`src/rtl/mem_pkg.sv`:
```
// rtl/mem_pkg.sv - shared memory-port widths, vectors and arbiter encodings
package mem_pkg;

    localparam int ADDR_W = 8;
    localparam int DATA_W = 8;

    localparam logic [7:0] RESET_VEC = 8'h00;
    localparam logic [7:0] IRQ_VEC   = 8'h01;

    typedef enum logic {
        ST_BOOT = 1'b0,
        ST_RUN  = 1'b1
    } arb_state_t;

    typedef enum logic [1:0] {
        SEL_NONE = 2'd0,
        SEL_IF   = 2'd1,
        SEL_DM   = 2'd2
    } arb_sel_t;

endpackage

```
`src/rtl/mem_arb_prio.sv`:
```
// rtl/mem_arb_prio.sv - data-first priority select with forced fetch on starvation
module mem_arb_prio
    import mem_pkg::*;
(
    input  logic     en,
    input  logic     if_req,
    input  logic     dm_req,
    input  logic     if_force,
    output arb_sel_t sel
);

    always_comb begin
        sel = SEL_NONE;
        if (en) begin
            // Data wins unless fetch has been starved for the full streak.
            if (dm_req && !(if_req && if_force)) begin
                sel = SEL_DM;
            end else if (if_req) begin
                sel = SEL_IF;
            end
        end
    end

endmodule

```
`src/rtl/mem_port_arbiter.sv`:
```
// rtl/mem_port_arbiter.sv - single-port memory arbiter for fetch and data, with boot vector read
module mem_port_arbiter #(
    parameter int                ADDR_W     = mem_pkg::ADDR_W,
    parameter int                DATA_W     = mem_pkg::DATA_W,
    parameter logic [ADDR_W-1:0] RESET_VEC  = ADDR_W'(mem_pkg::RESET_VEC),
    parameter int                MAX_STREAK = 3,
    parameter int                STREAK_W   = 2
) (
    input  logic              clk,
    input  logic              reset,

    input  logic              if_req,
    input  logic [ADDR_W-1:0] if_addr,
    output logic              if_gnt,
    output logic              if_rvalid,

    input  logic              dm_req,
    input  logic              dm_we,
    input  logic [ADDR_W-1:0] dm_addr,
    input  logic [DATA_W-1:0] dm_wdata,
    output logic              dm_gnt,
    output logic              dm_rvalid,

    output logic [DATA_W-1:0] rdata,
    output logic              boot_valid,
    output logic [ADDR_W-1:0] boot_pc,

    output logic              mem_read,
    output logic              mem_write,
    output logic [ADDR_W-1:0] mem_addr,
    output logic [DATA_W-1:0] mem_wdata,
    input  logic [DATA_W-1:0] mem_rdata
);

    import mem_pkg::*;

    arb_state_t          state_q;
    arb_state_t          state_d;
    logic [STREAK_W-1:0] streak_q;
    arb_sel_t            sel;
    logic                run;
    logic                starve;

    assign run    = (state_q == ST_RUN) && !reset;
    assign starve = (streak_q == STREAK_W'(MAX_STREAK));

    mem_arb_prio u_prio (
        .en       (run),
        .if_req   (if_req),
        .dm_req   (dm_req),
        .if_force (starve),
        .sel      (sel)
    );

    // Reset gates every memory strobe and grant combinationally so an
    // access cut short by reset never reaches the memory.
    always_comb begin
        state_d   = state_q;
        if_gnt    = 1'b0;
        dm_gnt    = 1'b0;
        mem_read  = 1'b0;
        mem_write = 1'b0;
        mem_addr  = '0;
        mem_wdata = '0;
        if (!reset) begin
            case (state_q)
                ST_BOOT: begin
                    mem_read = 1'b1;
                    mem_addr = RESET_VEC;
                    state_d  = ST_RUN;
                end
                ST_RUN: begin
                    case (sel)
                        SEL_IF: begin
                            if_gnt   = 1'b1;
                            mem_read = 1'b1;
                            mem_addr = if_addr;
                        end
                        SEL_DM: begin
                            dm_gnt   = 1'b1;
                            mem_addr = dm_addr;
                            if (dm_we) begin
                                mem_write = 1'b1;
                                mem_wdata = dm_wdata;
                            end else begin
                                mem_read = 1'b1;
                            end
                        end
                        default: ;
                    endcase
                end
                default: state_d = ST_BOOT;
            endcase
        end
    end

    always_ff @(posedge clk or posedge reset) begin
        if (reset) begin
            state_q    <= ST_BOOT;
            streak_q   <= '0;
            rdata      <= '0;
            boot_pc    <= '0;
            boot_valid <= 1'b0;
            if_rvalid  <= 1'b0;
            dm_rvalid  <= 1'b0;
        end else begin
            state_q   <= state_d;
            if_rvalid <= if_gnt;
            dm_rvalid <= dm_gnt;
            if (state_q == ST_BOOT) begin
                boot_pc    <= ADDR_W'(mem_rdata);
                boot_valid <= 1'b1;
            end
            if (mem_read && (state_q == ST_RUN)) begin
                rdata <= mem_rdata;
            end
            // Streak counts data wins only while fetch is actually waiting.
            if (if_gnt || !if_req) begin
                streak_q <= '0;
            end else if (dm_gnt && !starve) begin
                streak_q <= streak_q + 1'b1;
            end
        end
    end

    a_one_grant : assert property (@(posedge clk) disable iff (reset) !(if_gnt && dm_gnt));
    a_boot_quiet : assert property (@(posedge clk) disable iff (reset)
        (state_q == ST_BOOT) |-> !(if_gnt || dm_gnt || mem_write));

endmodule

```
`config.mk`:
```
export PLATFORM = ihp-sg13g2
export DESIGN_NAME = mem_port_arbiter
export DESIGN_NICKNAME = d
export VERILOG_FILES = /design/src/rtl/mem_pkg.sv /design/src/rtl/mem_arb_prio.sv /design/src/rtl/mem_port_arbiter.sv
export SDC_FILE = /design/constraint.sdc
export NUM_CORES = 1
export LEC_CHECK = 0
export ABC_AREA = 0
export BUFFER_PORTS_ARGS = -buffer_cell sg13g2_buf_2
export CORE_AREA = 35 35 102 105
export DETAILED_ROUTE_END_ITERATION = 7
export DIE_AREA = 0 0 137 140
export PLACE_DENSITY = 0.77
export REMOVE_ABC_BUFFERS = 1
export SLEW_MARGIN = 20
export SYNTH_ARGS = -nofsm -noshare
export SYNTH_HDL_FRONTEND = slang
export SYNTH_SLANG_ARGS = --single-unit
```
`constraint.sdc`:
```
create_clock -name clk -period 1.1 [get_ports clk]
set_input_delay 0.165 -clock clk [delete_from_list [all_inputs] [get_ports clk]]
set_output_delay 0.165 -clock clk [all_outputs]
set_load 0.02 [all_outputs]
```
==> results.env, run 1 <==
SETUP.WORST_PATH.START='state_q'
PLACEMENT.IO_BUFFERS=75
TOTALWIRELENGTH_UM=7049
WORST-PATH-STAGES=6
WL_PER_CELL_UM=37.30
TIMING.CRITICAL_PATH.CELLS='nor2b_2, and3_2, and2_2, buf_8, and2_1, buf_8'
SYNTH_CELLS=85
SYNTH.LIB_CELLS_USED.DISTINCT=17
GLOBALROUTEOVERFLOWTOTAL=0
CRITPATHTOPFAMILY='simple AND/OR/NAND/NOR gates'
TIMING.FINAL.SETUP_VIOLATIONS=25
HOLD_PATH_STARTPOINT='if_req'
CP_COMMON_CELL='buf_8'
HPWLAFTERDP_UM=5468
TAP_CELL_INSTANCE_COUNT=0
TRITONCTS.NUM_BUFFERS=5
TIMING.FINAL.HOLD_VIOLATIONS=0
HIGHEST_IR_DROP_SEEN_ON_VDD_mV=6.171
SEQ_AREA_FRAC_SYNTH_PCT=58.71
FILLERS=163
RELSLEWSLACK_PCT=91.09
WL_METAL3_UM=3160
FIN_CRIT_SH_PCT=115.1
INITIAL_UTILIZATION_PCT=42.83
CLK_PATH_BUF_DEPTH=2
CELLLEAKAGEPOWER_nW=109.4
CTSHTREEMAXLEVEL=2
FP.DIEW_UM=137
CLK_LATENCY_PS=200
CTS_TREE='built'
CLOCK.FMAX_GHz=0.7899
FINAL_PERIOD_MINUS_WORST_SETUP_SLACK_PS=1266
MAX_STAGE_DELAY_PS=210
GRT_FIRST_PASS_WIRELENGTH_UM=9007
RSZ0062_AT_GRT='yes'
SYNTH-SEQ-CELLS=22
CRITICAL_PATH_REQUIRED_PS=940
DRV_CAP=0
GP_CONGESTION=0.6002
FLOORPLAN.DIE.HEIGHT_UM=140
TIMING.HOLD.WS_PS=135.6
ROW_CNT=17
FIN_SKEW_PS=7.959
SLEW_VIOLATIONS=0
CLK_PIN_SLEW_PS=70
REPORT.POWER.TOTAL_W=0.001936
FLOW.AREA_GROWTH_FROM_SYNTHESIS_PCT=73.91
INITIAL_ANTENNA_VIOLATION_COUNT=0
DESIGN.FINAL.NETS=226
MOST_COMMON_CELL_AFTER_LAYOUT_FILL_AND_TAPS_ASIDE='buf_2'
CLOCK_TREE.ROOT_CELL='buf_2'
DRIVE_ABOVE_1_SHARE_PCT=53.97
FINALWORSTSETUPSLACK_PS=-165.9
ROUTE.ANTENNA.REMAINING_NETS=0
WORST_TRAN_PIN_VALUE_PS=223.4
SYNTH_WARNINGS=1
VIAS=1042
POST-ROUTE-DRC-COUNT=0
NUMBER_OF_GLOBAL_ROUTE_VIAS_BEFORE_REPAIR=1035
NUM_IO_PINS=76
VIOLATION_COUNT_AFTER_THE_FIRST_DETAILED_ROUTING_ITERATION=92
FINALSETUPTNS_PS=-2696
WORSTHOLDPATHTYPE='in2reg'
CRIT_PATH_TOP_DELAY_CELL='dfrbpq_2'
SYNTHESIS.AREA_UM2=1836
CLOCK_SINKS=22
CORE_REGION_AREA_UM2=4287
TIMING.REG2REG.WORST_PATH_DEPTH=8
DIE-AREA_UM2=19180
WORST_HOLD_PATH.NUM_CELLS=2
WORST_SETUP_PATH_START_KIND='flip-flop'
VIOLATIONS='negative setup slack'
ANTENNA_CELLS_INSERTED=0
ROUTEDLENGTHMETAL2_UM=3646
CRITPATHCAPTURETYPE='output port'
CRIT_PATH_MAX_FANOUT=8
FINAL_AREA_UM2=3193
CRITICAL_PATH_CLASS='reg2out'
CRITICAL_PATH_BUFFER_AND_INVERTER_COUNT=2
MOST-COMMON-LAYOUT-CELLS='65 x buf_2, 24 x buf_8, 19 x dfrbpq_1'
GRT_START_MAX_NET_PINS=9
FINAL_UTIL_PCT=74.48
RUN_STATUS='finished with violations'
VIA_PER_INST=5.513
PLACE_AREA_UM2=2602
OVERALL_TRACK_DEMAND_OVER_CAPACITY_IN_GLOBAL_ROUTING_PCT=4.518
TIMING.RR.START='state_q'
POWERDENSITY_nW_PER_UM2=606.1
METAL4_WIRELENGTH_UM=241
CP.ARRIVAL_PS=1100
AVGSYNTHCELLAREA_UM2=21.60
DRT-PASS1-ITER-COUNT=4
FANOUT_VIOLATIONS=0
power breakdown:
| part | internal [W] | switching, W | total (W) |
|---|---|---|---|
| Clock | 0.0000964 | 0.000170 | 0.000267 |
| Sequential | 0.00118 | 0.0000320 | 0.00121 |
| Combinational | 0.000245 | 0.000209 | 0.000455 |
through the flow:
stage	cells	worst slack, ps
finish	189	-165.9
global route	189	-227.1
CTS	186	-127.3
detailed placement	171	-0.7000
global placement	171	38.58
floorplan	82	-220.7
routing by layer:
layer,global-route usage (%),up-vias,share of wire [%]
Metal5,0,-,0
Metal4,0,0,3.4
Metal3,7.832,49,45
Metal2,10.53,478,52
Metal1,-,515,-
synth_stat cells:
library cell	count	area, um2
buf_1	1	7.258
nor2b_2	1	12.70
buf_8	2	47.17
nand2_1	1	7.258
nand2b_1	3	27.22
and3_2	1	12.70
a21oi_1	1	9.072
a21oi_2	2	29.03
inv_1	10	54.43
and2_1	10	90.72
a22oi_1	8	86.79
nor2b_1	1	9.072
nand3b_1	2	25.40
and3_1	1	12.70
mux2_1	17	308.4
nand3_1	2	18.14
dfrbpq_1	22	1078
final timing paths:
path	endpoint	slack, ps
worst max-delay path	mem_wdata[6]	-170
worst min-delay path	streak_q[1]	140
worst max register to register	rdata[7]	-20
worst min register to register	boot_valid	290
max in group asynchronous	boot_pc[6]	510
min in group asynchronous	rdata[1]	340
cell families (layout without fill, tap and decap cells):
logic type      count (synthesis)  in the layout  share of synthesized area (%)
compound gates                 11             11                          6.803
buf+inv                        13            117                          5.930
flops                          22             22                          58.71
mux                            17             17                          16.80
simple gates                   22             22                          11.76
cell type report:
type / instances / area (um2) / area share [%]
multi-input cells: 50 / 656.8 / 20.57
flip-flops and latches: 22 / 1083 / 33.92
clock buffers: 5 / 45.36 / 1.420
clock inverters: 2 / 10.89 / 0.3409
repair buffers: 100 / 1341 / 41.99
inverters: 10 / 56.25 / 1.761
sequential cells by signal (all words and copies together) (netlist names):
| register | count |
|---|---|
| state_q | 1 |
| if_rvalid | 1 |
| rdata | 8 |
| streak_q | 2 |
| boot_valid | 1 |
| boot_pc | 8 |
| dm_rvalid | 1 |
repair_timing:
| item | 4_1_cts | 5_1_grt |
|---|---|---|
| hold buffers | 0 | 0 |
| pin swaps | 15 | 5 |
| endpoints found under the setup margin | 22 | 28 |
| setup buffers | 8 | 3 |
| resized for setup | 23 | 21 |
Note: power is estimated with default switching activity, not from simulation.
==> run 2: changes to the inputs <==
--- a/config.mk
+++ b/config.mk
@@ -5,12 +5,13 @@
 export SDC_FILE = /design/constraint.sdc
 export NUM_CORES = 1
 export LEC_CHECK = 0
-export ABC_AREA = 0
-export BUFFER_PORTS_ARGS = -buffer_cell sg13g2_buf_2
-export CORE_AREA = 35 35 102 105
+export ABC_AREA = 1
+export CORE_AREA = 35 35 98 101
 export DETAILED_ROUTE_END_ITERATION = 7
-export DIE_AREA = 0 0 137 140
-export PLACE_DENSITY = 0.77
+export DIE_AREA = 0 0 133 136
+export DONT_BUFFER_PORTS = 1
+export GPL_TIMING_DRIVEN = 1
+export PLACE_DENSITY = 0.66
 export REMOVE_ABC_BUFFERS = 1
 export SLEW_MARGIN = 20
 export SYNTH_ARGS = -nofsm -noshare
==> results.env, run 2 <==
SYNTH-SEQ-CELLS=22
FIN_SKEW_PS=9.812
FANOUT_VIOLATIONS=0
SYNTHTOPCELLSBYCOUNT='26 x nand2_1, 22 x dfrbpq_1, 14 x inv_1, 9 x nand3_1, 9 x nor2b_1'
GRT_START_MAX_NET_PINS=9
DP_CELLS=138
HOLD_PATH_STARTPOINT='reset'
R2R_SLACK_PS=30
TOTAL_SWITCHING_POWER_W=0.0003835
METAL4_WIRELENGTH_UM=58
HPWLAFTERDP_UM=5071
RUN_STATUS='finished with violations'
WHS_ENDPOINT='state_q'
WORST_TRAN_PIN_VALUE_PS=285.6
CTS_HOLD_BUF=0
SYNTH_WARNINGS=1
WORST_HOLD_PATH.NUM_CELLS=1
SYNTHESIS.AREA_UM2=1941
NUMBER_OF_GLOBAL_ROUTE_VIAS_BEFORE_REPAIR=863
MULTIINPUTGATEAREA_UM2=747.5
WORST_SETUP_PATH_START_KIND='flip-flop'
SYNTH_XOR_AREA_SHARE_PCT=0
REGAREA_UM2=1080
POWER.SEQUENTIAL.FRACTION_PCT=71.3
CORE_REGION_AREA_UM2=3803
RSZ0062_AT_GRT='yes'
MOST-COMMON-LAYOUT-CELLS='26 x nand2_1, 21 x dfrbpq_1, 18 x buf_1'
WL_PER_CELL_UM=37.55
OVERALL_TRACK_DEMAND_OVER_CAPACITY_IN_GLOBAL_ROUTING_PCT=4.478
TRITONCTS.NUM_BUFFERS=5
SWITCHING_SHARE_PCT=21.49
SYNTH_CELLS=116
GLOBALROUTEOVERFLOWTOTAL=0
GP_CONGESTION=0.6042
PLACEMENT.IO_BUFFERS=0
SYNTH.LIB_CELLS_USED.DISTINCT=19
SHARE_CLK_OF_TOTAL_POWER_PCT=14.7
GRT_FIRST_PASS_WIRELENGTH_UM=8006
CLOCK_SINKS=22
INITIAL_ANTENNA_VIOLATION_COUNT=0
CLK_PATH_BUF_DEPTH=2
POWERDENSITY_nW_PER_UM2=730.4
CLOCK.FMAX_GHz=0.8413
CELLLEAKAGEPOWER_nW=104.3
SYNTH_SIMPLE_GATE_AREA_SHARE_PCT=25.70
YOSYSMOSTFREQUENTCELL='nand2_1'
FINALWORSTSETUPSLACK_PS=-88.57
POST-SYNTH-TOP-AREA-CELL='dfrbpq_1'
YOSYS.AREA.TOP_TYPE_SHARE_PCT=55.51
FILLERS=190
AVGSYNTHCELLAREA_UM2=16.74
FINAL_UTIL_PCT=64.27
DRIVE_ABOVE_1_SHARE_PCT=28.30
CTS_TREE='built'
DRT-PASS1-ITER-COUNT=4
INSTANCES_NO_FILL=159
CLK_PIN_SLEW_PS=70
WORSTHOLDPATHTYPE='in2reg'
SLEW_VIOLATIONS=0
TIMING.FINAL.SETUP_VIOLATIONS=17
WORSTREG2REGEND='rdata[3]'
INITIAL_UTILIZATION_PCT=51.05
HIGHEST_IR_DROP_SEEN_ON_VDD_mV=8.711
SEQ_AREA_FRAC_SYNTH_PCT=55.51
VIA_PER_INST=5.447
CRIT_PATH_MAX_FANOUT=8
VIOLATIONS='negative setup slack'
NUM_IO_PINS=76
DRV_CAP=0
BIGGESTREGSBYFLOPS='boot_pc: 8 flops, rdata: 8 flops, streak_q: 2 flops'
FP.DIEW_UM=133
POWER.COMBINATIONAL.FRACTION_PCT=14.0
FINAL_AREA_UM2=2444
ROUTEDLENGTHMETAL2_UM=3147
COMPOUND_GATE_FRACTION_OF_SYNTH_AREA_PCT=4.206
FIN_CRIT_SH_PCT=108.1
SYNTH_FF_TYPE='dfrbpq_1'
CRITICAL_PATH_REQUIRED_PS=940
POST-ROUTE-DRC-COUNT=0
INTERNAL_POWER_W=0.001401
VIOLATION_COUNT_AFTER_THE_FIRST_DETAILED_ROUTING_ITERATION=56
MOST_COMMON_CELL_AFTER_LAYOUT_FILL_AND_TAPS_ASIDE='nand2_1'
SYNTH_MUX_AREA_SHARE_PCT=7.477
CP.ARRIVAL_PS=1020
CLK_LATENCY_PS=200
SYNTH_COMB_AREA_LEADER='simple AND/OR/NAND/NOR gates'
WL_METAL3_UM=2765
DESIGN.FINAL.NETS=196
TIMING.HOLD.WS_PS=31.57
CRITPATHCAPTURETYPE='output port'
FLOW.AREA_GROWTH_FROM_SYNTHESIS_PCT=25.89
PLACE_AREA_UM2=2112
TOTALWIRELENGTH_UM=5971
ROUTE.ANTENNA.REMAINING_NETS=0
YS_TOP_CELLS_BY_AREA='dfrbpq_1 56%, nand2_1 9.7%, mux2_1 7.5%'
TIMING.FINAL.HOLD_VIOLATIONS=0
CLOCK_TREE.ROOT_CELL='buf_2'
TIMING.RR.START='state_q'
FINAL_PERIOD_MINUS_WORST_SETUP_SLACK_PS=1189
TIMING.REG2REG.WORST_PATH_DEPTH=10
ANTENNA_CELLS_INSERTED=0
RELSLEWSLACK_PCT=88.61
DIE-AREA_UM2=18090
ROW_CNT=16
VIAS=866
FLOORPLAN.DIE.HEIGHT_UM=136
TAP_CELL_INSTANCE_COUNT=0
CRITICAL_PATH_CLASS='reg2out'
CTSHTREEMAXLEVEL=2
[run 2: cell count changes in the layout (fill, tap and decap cells not counted), sizes merged, moves of 4 or more]
cell	change
nor2b	+9
nand3	+7
inv	+5
nor2	+4
o21ai	+8
nand2	+29
mux2	-9
and2	-10
a22oi	-8
buf	-60
[run 2: cells by family (layout without fill, tap and decap cells)]
kind of cell | count (synthesis) | count (layout)
simple gates | 58 | 58
flops | 22 | 22
compound gates | 9 | 9
mux | 8 | 8
buf+inv | 19 | 62
[run 2: worst max-delay path by stage]
stage                            from  depth (start not counted)            to
after floorplan               state_q                          5  mem_wdata[0]
after global placement        state_q                          7   mem_addr[1]
after detailed placement      state_q                          7   mem_addr[4]
after CTS                 streak_q[0]                          5   mem_addr[6]
after global routing      streak_q[0]                          5   mem_addr[6]
final                     streak_q[0]                          5   mem_addr[6]
[run 2: critical path: stages, from the launching register on]
cell and delay, ps:
dfrbpq_1 200, nand3_1 120, nand2_2 70, nand2_2 90, buf_8 100, o21ai_1 240
[run 2: area by class of cell]
type	count	area share, %
Sequential cell	22	44.17
Timing Repair Buffer	40	19.08
Inverter	15	3.860
Multi-Input combinational cell	75	30.59
Clock buffer	5	1.856
Clock inverter	2	0.4454
[run 2: through the flow]
stage,power (W),setup WS [ps],setup TNS (ps)
detailed placement,0.001484,-0.5714,-0.5714
global placement,0.001473,68.52,0
finish,0.001785,-88.57,-919.5
CTS,0.001763,-79.48,-798.0
floorplan,0.001400,-295.0,-3996
global route,0.001851,-167.5,-2406
[run 2: power by group through the flow]
stage          clock [W]  sequential, W  combinational [W]
2_1_floorplan          0        0.00127           0.000131
3_3_place_gp           0        0.00129           0.000178
5_1_grt         0.000294        0.00128           0.000274
4_1_cts         0.000267        0.00128           0.000217
6_report        0.000262        0.00127           0.000250
3_5_place_dp           0        0.00130           0.000187
[run 2: routing by layer]
layer   GRT usage [%]  up-vias  share of wire [%]
Metal5              0        -                  0
Metal4              0        0               0.97
Metal3          7.231       19                 46
Metal2          11.13      377                 53
Metal1              -      470                  -
[run 2: repair_timing]
| action | in CTS | in global routing |
|---|---|---|
| setup buffers | 12 | 4 |
| endpoints found under the setup margin | 18 | 25 |
| resized for setup | 13 | 16 |
| pin swaps | 6 | 6 |
